--- src/rtl/dec_pkg.sv ---
// Shared types and helpers for the 3-to-8 strobe decoder.
// Holds the FSM state encoding, counter width and the one-hot helper.
package dec_pkg;

  typedef enum logic [1:0] {
    IDLE  = 2'd0,
    DRIVE = 2'd1,
    GAP   = 2'd2
  } state_t;

  localparam int CNT_W = 8;

  // Map a 3-bit select code to its single strobe line.
  function automatic logic [7:0] onehot3(input logic [2:0] code);
    logic [7:0] line;
    line = 8'h00;
    line[code] = 1'b1;
    return line;
  endfunction

endpackage

--- src/rtl/dec3to8_strobe.sv ---
// Sequential 3-to-8 decoder: accepts a code via valid/ready, drives its one-hot
// line for PULSE_LEN cycles, then holds the output low for GAP_LEN cycles.
module dec3to8_strobe
  import dec_pkg::*;
#(
  parameter int unsigned PULSE_LEN = 4,
  parameter int unsigned GAP_LEN   = 1
) (
  input  logic       clk,
  input  logic       rst_n,
  input  logic       en,
  input  logic       in_valid,
  input  logic [2:0] in_code,
  output logic       in_ready,
  output logic [7:0] y,
  output logic       busy,
  output logic       done
);

  if ((PULSE_LEN < 32'd1) || (PULSE_LEN > 32'd255) || (GAP_LEN > 32'd255)) begin : g_bad_param
    $error("dec3to8_strobe: PULSE_LEN must be 1..255 and GAP_LEN 0..255");
  end

  localparam logic [CNT_W-1:0] PULSE_LOAD = CNT_W'(PULSE_LEN - 32'd1);
  localparam logic [CNT_W-1:0] GAP_LOAD   = (GAP_LEN == 32'd0) ? {CNT_W{1'b0}}
                                                               : CNT_W'(GAP_LEN - 32'd1);
  localparam logic             HAS_GAP    = (GAP_LEN != 32'd0);

  state_t           state_r;
  logic [CNT_W-1:0] cnt_r;
  logic [2:0]       code_r;
  logic             cnt_zero_s;

  assign cnt_zero_s = (cnt_r == {CNT_W{1'b0}});

  // Ready is gated by rst_n so it reads low for the whole time reset is held.
  assign in_ready = rst_n && en && (state_r == IDLE);

  // Decoder FSM with pulse/gap down-counter and registered strobe outputs.
  always_ff @(posedge clk or negedge rst_n) begin
    if (!rst_n) begin
      state_r <= IDLE;
      cnt_r   <= {CNT_W{1'b0}};
      code_r  <= 3'd0;
      y       <= 8'h00;
      busy    <= 1'b0;
      done    <= 1'b0;
    end else if (!en) begin
      // Abort: drop straight to IDLE without signalling completion.
      state_r <= IDLE;
      cnt_r   <= {CNT_W{1'b0}};
      y       <= 8'h00;
      busy    <= 1'b0;
      done    <= 1'b0;
    end else begin
      case (state_r)
        IDLE: begin
          done <= 1'b0;
          if (in_valid) begin
            state_r <= DRIVE;
            code_r  <= in_code;
            cnt_r   <= PULSE_LOAD;
            y       <= onehot3(in_code);
            busy    <= 1'b1;
          end else begin
            y    <= 8'h00;
            busy <= 1'b0;
          end
        end
        DRIVE: begin
          if (cnt_zero_s) begin
            y    <= 8'h00;
            done <= 1'b1;
            if (HAS_GAP) begin
              state_r <= GAP;
              cnt_r   <= GAP_LOAD;
              busy    <= 1'b1;
            end else begin
              state_r <= IDLE;
              cnt_r   <= {CNT_W{1'b0}};
              busy    <= 1'b0;
            end
          end else begin
            cnt_r <= cnt_r - CNT_W'(1);
            y     <= onehot3(code_r);
            busy  <= 1'b1;
            done  <= 1'b0;
          end
        end
        GAP: begin
          done <= 1'b0;
          y    <= 8'h00;
          if (cnt_zero_s) begin
            state_r <= IDLE;
            busy    <= 1'b0;
          end else begin
            cnt_r <= cnt_r - CNT_W'(1);
            busy  <= 1'b1;
          end
        end
        default: begin
          state_r <= IDLE;
          cnt_r   <= {CNT_W{1'b0}};
          y       <= 8'h00;
          busy    <= 1'b0;
          done    <= 1'b0;
        end
      endcase
    end
  end

endmodule
--- config.mk ---
export PLATFORM = ihp-sg13g2
export DESIGN_NAME = dec3to8_strobe
export DESIGN_NICKNAME = d
export VERILOG_FILES = /design/src/rtl/dec_pkg.sv /design/src/rtl/dec3to8_strobe.sv
export SDC_FILE = /design/constraint.sdc
export NUM_CORES = 1
export LEC_CHECK = 0
export ABC_AREA = 1
export ABC_CLOCK_PERIOD_IN_PS = 2700
export BUFFER_PORTS_ARGS = -buffer_cell sg13g2_buf_2
export CAP_MARGIN = 20
export CORE_AREA = 20 20 83 86
export CTS_CLUSTER_SIZE = 4
export DETAILED_ROUTE_END_ITERATION = 8
export DIE_AREA = 0 0 103 106
export GPL_TIMING_DRIVEN = 0
export PLACE_DENSITY = 0.74
export SLEW_MARGIN = 10
export SYNTH_ARGS = -nofsm -noshare
export SYNTH_HDL_FRONTEND = slang
export SYNTH_SLANG_ARGS = --single-unit
--- constraint.sdc ---
create_clock -name clk -period 2.7 [get_ports clk]
set_clock_uncertainty 0.2 [all_clocks]
set_input_delay 0.54 -clock clk [delete_from_list [all_inputs] [get_ports clk]]
set_output_delay 0.54 -clock clk [all_outputs]
set_load 0.005 [all_outputs]
# [Yosys cells after proc, flatten, opt, wreduce, memory -nomap -nowiden]
# Cells that the tools add are included.
[op_classes] order_cmp=4 n_mux=25 eq_ne=6 n_reduce_logical=9 add_sub_neg=1
[op_table] cell="$mux W8" count=7
[op_table] cell="$pmux W8 S3" count=1
[op_table] cell="$pmux W8 S2" count=1
[op_table] cell="$ne A3 B3 Y1 const B" count=4
[op_table] cell="$logic_not A8 Y1" count=1
[op_table] cell="$lt A3 B4 Y1 const B" count=2
[op_table] cell="$mux W1" count=8
[op_table] cell="$mux W2" count=4
[op_table] cell="$sub A8 B1 Y8 const B" count=1
[op_table] cell="$demux W1 S3" count=2
[op_table] cell="$ge A3 B1 Y1 const B" count=2
[op_table] cell="$pmux W2 S3" count=1
[op_table] cell="$reduce_and A3 Y1" count=2
[op_table] cell="$logic_and A1 B1 Y1" count=4
[op_table] cell="$pmux W1 S3" count=1
[op_table] cell="$eq A2 B1 Y1 const B" count=1
[op_table] cell="$eq A2 B2 Y1 const B" count=1
[op_table] cell="$logic_not A2 Y1" count=1
[op_table] cell="$reduce_and A2 Y1" count=1
[word_totals] in_bits=7 elab_cells=51 ff_bits=23 out_inout_bits=11

# [Longest topological paths before layout]
# Gate-level depths: netlist of run 1.
[depth] word_depth=7 mapped_depth=8 mapped_depth_nobuf=8

# [Least setup slack after synthesis of run 1]
# OpenSTA, ideal clock, no wires.
[synth_timing] path_type="input-to-output" startpoint="in en" endpoint="out in_ready" arrival_ns=0.851 required_time_ns=1.960 cell_stages=4 setup_slack_ns=1.109 path_buffers=0 cell_sequence="inv_1 nor3_1 inv_1 nor2b_1"
[synth_via] elab_chain_cells=2
[synth_lines] item="start: declaration" line="dec3to8_strobe.sv:11" rtl="input logic en,"
[synth_lines] item="$logic_and A1 B1 Y1 (2 in series)" line="dec3to8_strobe.sv:37" rtl="assign in_ready = rst_n && en && (state_r == IDLE);"
[synth_lines] item="end: declaration" line="dec3to8_strobe.sv:14" rtl="output logic in_ready,"
# Every way passes these cells.

# [Final worst setup path of run 1]
# Same ends and word-level chain as after synthesis.

==> results.md, run 1 <==
- Register-to-register setup slack: 1.09 ns
- Wire length on Metal4: 135 um
- Peak fanout along the critical path: 8
- Pre-CTS worst setup slack: 0.767 ns
- IR drop worst, VDD: 1.91 mV
- Hold Startpoint: cnt_r[3]$_DFFE_PN0P_
- Post-route minimum period: 1.94 ns
- Horiz. Die Dim: 103 um
- Kind of cell with the highest combined delay on the critical path: buffers and inverters
- Number of fillers in the final layout: 198
- Sum of Metal3 wire segment lengths after detailed routing: 1600 um
- Number of top-level pins: 18
- Final setup margin: 0.757 ns
- Pin count of the biggest net entering global routing: 9
- Drt pass-1 iters: 4
- Metal2 routed wirelength after detailed routing: 1840 um
- Vias per cell: 6.12
- Post-cts gate resize count: 0
- Overall fraction of global-route tracks in use: 4.76%
- Uppermost layer routed: Metal4
- Overall Power: 0.902 mW
- Final number of setup-violating endpoints: 0
- Class of the most critical setup path: primary input to output port
- Post-layout net count: 171
- Global-route wire length before repair: 5640 um
- DRT iter0 DRCs: 49
- Final count of hold timing violations: 0
- Area added between synthesis and finish: 11.9%
- Unrepaired setup endpoints after global routing: false
- Wire length reported by the detailed router: 3580 um
- Top cell type's share of synthesized area: 53.9%
- Transition time of the tightest slew-check pin: 0.229 ns
- Core outline area: 0.00377 sq mm
- Worst Hold Path Cells: 2
- Max-fanout violation count: 0
- Initial antenna violation count: 0
- Cell area after technology mapping: 0.00209 sq mm
- CP Data Required Time: 1.96 ns
- Residual DRC count: 0
- Reg2Reg Depth: 8
- Worst hold slack: 0.120 ns
- Reg2reg start: cnt_r[0]$_DFFE_PN0P_
- Maximum clock insertion buffer count: 2
- Portion of the post-synthesis area used by sequential elements: 53.9%
- Number of port buffers: 17
- Antenna viol nets, final: 0
- Power density of the placed cells: 386 mW/mm^2
- Layout Utilization: 62.0%
- Slew Viols, Final: 0
- Clk sinks: 23
- Number of H-tree levels: 2
- Total number of vias: 998
- Worst rel slew slack: 90.9%
- Flops & latches, synth: 23
- Count of yosys warnings during synthesis: 1
- Setup TNS: 0 ns
- Type of the most critical hold path: flop to flop
- Post-route fraction of the period consumed by the critical path: 72.0%
- Fmax achieved: 515 MHz
- Post-DP HPWL: 2750 um
- Sum of buffers and inverters on the critical path: 5
- Chain of cells forming the critical path: buf_2, inv_1, buf_1, nor3_1, inv_1, nor2b_1, buf_2
- Max stage delay cell, worst path: sg13g2_buf_1
- Crit end category: output port
- Worst-skew pair later-pin latency: 0.20 ns
- Worst setup SP type: primary input
- Number of setup buffers added after CTS: 0
- Starting Density: 55.4%
- Clock-pin slew on the worst setup and hold paths: 0.06 ns
- Static leakage: 100 nW
- Critical Path AT: 1.20 ns
- Terminus of the critical flop-to-flop path: y[1]$_DFF_PN0_
- Final non-filler cell total: 163
- Vias in the first global route: 971
- Final cell area excluding filler cells: 0.00234 sq mm
- Tap cell instance count: 0
- Number of antenna cells inserted: 0
- Die Height: 106 um
- Outcome: complete, no violations
- Full die area: 0.0109 sq mm
- Yosys cell types: 18
- Number of max-cap violations: 0
- Routability-driven placement congestion ratio: 0.488
- Wirelength per Cell: 22.0 um
- Instance count after placement with tap cells included: 157
- Std cell rows: 16
- Synthesized area per cell: 15.6 sq um
- Biggest area consumer among synthesized cells: sg13g2_dfrbpq_1
- Library cell used as clock root buffer: sg13g2_buf_2
- TritonCTS clock tree: done
- Total CTS buffers: 5
- Number of buffers added to fix hold violations after cts: 0
- Sum of overflow across all layers after global routing: 0
- Placed instance area: 0.00229 sq mm
- Gate count of the mapped netlist: 134
- Worst Hold Endpoint: cnt_r[3]$_DFFE_PN0P_
- Syn Nets: 141
- Fraction of layout cells with a size suffix above 1: 21.5%
- Slowest Stage Delay on Critical Path: 0.14 ns
- Cells taking the most area after synthesis: sg13g2_dfrbpq_1, sg13g2_nand3_1, sg13g2_o21ai_1
==> logic make-up (layout without fill, tap and decap cells) <==
group / count (synthesis) / count (layout) / synth area share, %
AOI/OAI and AO/OA: 24 / 24 / 10.4
xor gates and xnor gates: 2 / 2 / 1.39
buffers and inverters: 20 / 49 / 6.42
DFF: 23 / 23 / 53.9
and+or+nand+nor: 65 / 65 / 27.9
==> registers in the layout, summed over array words and instances, names as in the netlist <==
| name | cells |
|---|---|
| state_r | 2 |
| done | 1 |
| cnt_r | 8 |
| busy | 1 |
| code_r | 3 |
| y | 8 |
==> routing by layer <==
metal / global-route usage, % / up-vias
Metal1: - / 529
Metal2: 13.2 / 441
Metal3: 6.81 / 28
Metal4: 0 / 0
Metal5: 0 / -
==> Yosys cell counts (all sizes together) <==
| library cell | number |
|---|---|
| inv | 19 |
| o21ai | 13 |
| nor2 | 15 |
| dfrbpq | 23 |
| xnor2 | 2 |
| nor3 | 4 |
| nand2 | 17 |
| nand4 | 9 |
| nand3 | 13 |
| buf | 1 |
| nand2b | 2 |
| a21oi | 11 |
| and2 | 1 |
| nor2b | 4 |
==> power by group <==
group	total (mW)	internal (mW)	switching, mW
Clock	0.106	0.0382	0.0675
Combinational	0.228	0.0861	0.141
Sequential	0.569	0.538	0.0305
==> cell type report <==
class	count	area (sq um)	area share (%)
Clock buffer	5	45.4	1.94
Sequential cell	23	1130	48.2
Timing Repair Buffer	23	198	8.46
Clock inverter	1	5.44	0.233
Multi-Input combinational cell	91	829	35.5
Inverter	19	120	5.12
Buffer	1	14.5	0.621
==> worst reg2reg max path, stage delays in order (launching register included) <==
cell	delay [ns]
sg13g2_dfrbpq_1	0.23
sg13g2_nor2_2	0.11
sg13g2_nand3_1	0.17
sg13g2_nor3_2	0.15
sg13g2_nand3_1	0.21
sg13g2_buf_4	0.14
sg13g2_buf_1	0.14
sg13g2_nand4_1	0.08
sg13g2_a21oi_1	0.07
==> worst max path at each step <==
stage / cells after the start / start / slack (ns) / end
floorplan: 4 / en / 1.11 / in_ready
global placement: 6 / en / 0.85 / in_ready
detailed placement: 7 / en / 0.77 / in_ready
CTS: 7 / en / 0.76 / in_ready
global route: 7 / en / 0.69 / in_ready
finish: 7 / en / 0.76 / in_ready
==> cells in the final DEF (no fill, tap or decap) <==
| master | instances |
|---|---|
| sg13g2_dfrbpq_1 | 23 |
| sg13g2_buf_2 | 22 |
| sg13g2_inv_1 | 17 |
| sg13g2_nand2_1 | 15 |
| sg13g2_nand3_1 | 13 |
| sg13g2_o21ai_1 | 13 |
| sg13g2_a21oi_1 | 11 |
| sg13g2_nor2_1 | 10 |
| sg13g2_nand4_1 | 9 |
| sg13g2_buf_1 | 6 |
| sg13g2_nor2_2 | 5 |
| sg13g2_nor2b_1 | 4 |
| sg13g2_inv_4 | 3 |
| sg13g2_nor3_1 | 3 |
| sg13g2_nand2_2 | 2 |
| sg13g2_xnor2_1 | 2 |
| sg13g2_nand2b_1 | 2 |
| sg13g2_nor3_2 | 1 |
| sg13g2_buf_4 | 1 |
| sg13g2_and2_2 | 1 |
(Power assumes the default switching activity.)
==> run 2, diff against run 1 <==
--- a/config.mk
+++ b/config.mk
@@ -6,15 +6,15 @@
 export NUM_CORES = 1
 export LEC_CHECK = 0
 export ABC_AREA = 1
-export ABC_CLOCK_PERIOD_IN_PS = 2700
+export ABC_CLOCK_PERIOD_IN_PS = 1630
 export BUFFER_PORTS_ARGS = -buffer_cell sg13g2_buf_2
 export CAP_MARGIN = 20
-export CORE_AREA = 20 20 83 86
+export CORE_MARGIN = 20
+export CORE_UTILIZATION = 50
 export CTS_CLUSTER_SIZE = 4
 export DETAILED_ROUTE_END_ITERATION = 8
-export DIE_AREA = 0 0 103 106
 export GPL_TIMING_DRIVEN = 0
-export PLACE_DENSITY = 0.74
+export PLACE_DENSITY = 0.73
 export SLEW_MARGIN = 10
 export SYNTH_ARGS = -nofsm -noshare
 export SYNTH_HDL_FRONTEND = slang
==> constraint.sdc (replaced) <==
create_clock -name clk -period 1.63 [get_ports clk]
set_clock_uncertainty 0.2 [all_clocks]
set_input_delay 0.326 -clock clk [delete_from_list [all_inputs] [get_ports clk]]
set_output_delay 0.326 -clock clk [all_outputs]
set_load 0.005 [all_outputs]
==> run 2 against run 1 <==
  * Register-to-register slack worse by 0.96 ns
  * Largest power group unchanged
  * Count of clock-buffer cells in the layout unchanged
  * Wire length down 6.6%
  * Via count down 1.5%
  * Final area up 0.31%
  * Final cell count up 0.61%
  * Critical path depth down 2
  * Hold slack worse by 0.0033 ns
==> results.md, run 2 (synthesis results as in run 1) <==
- Transition time of the tightest slew-check pin: 0.224 ns (-0.00499 ns)
- Wire length on Metal4: 97 um (-28%)
- DRT iter0 DRCs: 48 (-2.0%)
- Routability-driven placement congestion ratio: 0.483 (-1.2%)
- Tap cell instance count: 0 (unchanged)
- Initial antenna violation count: 0 (unchanged)
- Final setup margin: 0.118 ns (-0.639 ns)
- Final number of setup-violating endpoints: 0 (unchanged)
- Metal2 routed wirelength after detailed routing: 1750 um (-4.6%)
- Library cell used as clock root buffer: sg13g2_buf_2
- Power density of the placed cells: 637 mW/mm^2 (+65%)
- Setup TNS: 0 ns (unchanged)
- Number of max-cap violations: 0 (unchanged)
- Critical Path AT: 0.99 ns (-0.21 ns)
- CP Data Required Time: 1.10 ns (-0.86 ns)
- Commonest cells after routing, fill and taps aside: sg13g2_dfrbpq_1, sg13g2_buf_2, sg13g2_inv_1, sg13g2_nand2_1
- Worst-skew pair later-pin latency: 0.20 ns (about the same)
- IR drop worst, VDD: 3.77 mV (+98%)
- Number of top-level pins: 18 (unchanged)
- Sum of buffers and inverters on the critical path: 4 (-1)
- Maximum clock insertion buffer count: 2 (unchanged)
- Worst setup SP type: primary input
- Clock-pin slew on the worst setup and hold paths: 0.06 ns (about the same)
- Overall Power: 1.50 mW (+66%)
- Post-route fraction of the period consumed by the critical path: 92.7%
- Number of port buffers: 17 (unchanged)
- Number of H-tree levels: 2 (unchanged)
- Number of antenna cells inserted: 0 (unchanged)
- Commonest non-fill, non-tap cell in the layout: sg13g2_dfrbpq_1
- Starting Density: 53.7% (-1.7 points)
- Clk sinks: 23 (unchanged)
- Global-route wire length before repair: 5450 um (-3.3%)
- Horiz. Die Dim: 105 um (+1.6%)
- Fmax achieved: 661 MHz
- Max stage delay cell, worst path: sg13g2_buf_1
- Number of buffers added to fix hold violations after cts: 0 (unchanged)
- Outcome: complete, no violations
- Slowest Stage Delay on Critical Path: 0.24 ns (+0.10 ns)
- Vias in the first global route: 982 (+1.1%)
- Antenna viol nets, final: 0 (unchanged)
- Peak fanout along the critical path: 8 (unchanged)
- Kind of cell with the highest combined delay on the critical path: buffers and inverters
- TritonCTS clock tree: done
- Die Height: 105 um (-1.3%)
- Slew Viols, Final: 0 (unchanged)
- Max-fanout violation count: 0 (unchanged)
- Crit end category: output port
- Post-DP HPWL: 2650 um (-3.4%)
- Chain of cells forming the critical path: buf_2, buf_1, buf_1, nor2b_1, buf_2
- Post-layout net count: 172 (+0.58%)
- Static leakage: 106 nW (+5.6%)
- Wire length reported by the detailed router: 3340 um (-6.6%)
- Residual DRC count: 0 (unchanged)
- Total CTS buffers: 5 (unchanged)
- Area added between synthesis and finish: 12.2%
- Class of the most critical setup path: primary input to output port
- Std cell rows: 16 (unchanged)
- Pre-CTS worst setup slack: 0.0810 ns (-0.686 ns)
- Overall fraction of global-route tracks in use: 4.63% (-0.13 points)
- Worst rel slew slack: 91.1% (+0.20 points)
- Core outline area: 0.00389 sq mm (+3.1%)
- Post-route minimum period: 1.51 ns
- Full die area: 0.0110 sq mm (+0.32%)
- Post-cts gate resize count: 0 (unchanged)
- Number of fillers in the final layout: 217 (+9.6%)
- Drt pass-1 iters: 4 (unchanged)
- Biggest regs: cnt_r: 8 flops, y: 8 flops, code_r: 3 flops
- Sum of Metal3 wire segment lengths after detailed routing: 1490 um (-7.0%)
- Number of setup buffers added after CTS: 0 (unchanged)
- Sum of overflow across all layers after global routing: 0 (unchanged)
- Unrepaired setup endpoints after global routing: false
- Vias per cell: 5.99 (-2.1%)
- Final count of hold timing violations: 0 (unchanged)
- Fraction of layout cells with a size suffix above 1: 21.3% (-0.13 points)
- Type of the most critical hold path: flop to flop
- Wirelength per Cell: 20.4 um (-7.2%)
- Pin count of the biggest net entering global routing: 9 (unchanged)
- Total number of vias: 983 (-1.5%)
- Layout Utilization: 60.3% (-1.7 points)
==> run 2: cell count changes in the layout (fill, tap and decap cells not counted), sizes merged <==
cell | before | now
buf | 29 | 30
==> run 2: tightest hold or removal path: stages (launching register included) <==
cell,delay [ns]
sg13g2_dfrbpq_1,0.20
sg13g2_inv_4,0.03
sg13g2_o21ai_1,0.05
==> run 2: layer usage <==
| metal | global-route usage, % | share of wire [%] |
|---|---|---|
| Metal2 | 11.8 | 52 |
| Metal3 | 7.30 | 45 |
| Metal4 | 0 | 2.9 |
| Metal5 | 0 | 0 |
==> run 2: path summary, 6_finish.rpt <==
check	end	cells past startpoint	from	slack [ns]
setup / recovery	in_ready	5	rst_n	0.12
hold / removal	cnt_r[3]$_DFFE_PN0P_	2	cnt_r[3]$_DFFE_PN0P_	0.12
setup reg to reg	y[5]$_DFF_PN0_	8	cnt_r[0]$_DFFE_PN0P_	0.13
hold reg to reg	cnt_r[3]$_DFFE_PN0P_	2	cnt_r[3]$_DFFE_PN0P_	0.12
max in group asynchronous	y[0]$_DFF_PN0_	3	rst_n	0.69
min in group asynchronous	code_r[2]$_DFFE_PN0P_	2	rst_n	0.24
==> run 2: layout make-up <==
| class | instances | area (sq um) | area share [%] |
|---|---|---|---|
| plain buffers | 1 | 14.5 | 0.619 |
| clock buffers | 5 | 45.4 | 1.93 |
| clock inverters | 1 | 5.44 | 0.232 |
| inverters | 19 | 120 | 5.10 |
| multi-input cells | 91 | 829 | 35.3 |
| flip-flops and latches | 23 | 1130 | 48.0 |
| repair buffers | 24 | 205 | 8.74 |
==> run 2: per-stage QoR <==
stage,std cells,hold WS [ns],instance area (sq um)
after floorplan,134,0.0801,2090
after global placement,151,0.101,2240
after detailed placement,157,0.104,2290
after CTS,163,0.114,2340
after global routing,164,0.113,2350
final,164,0.116,2350
==> run 2: power breakdown <==
group / switching [mW] / internal (mW) / total (mW)
Sequential: 0.0504 / 0.892 / 0.943
Combinational: 0.232 / 0.149 / 0.380
Clock: 0.109 / 0.0631 / 0.172
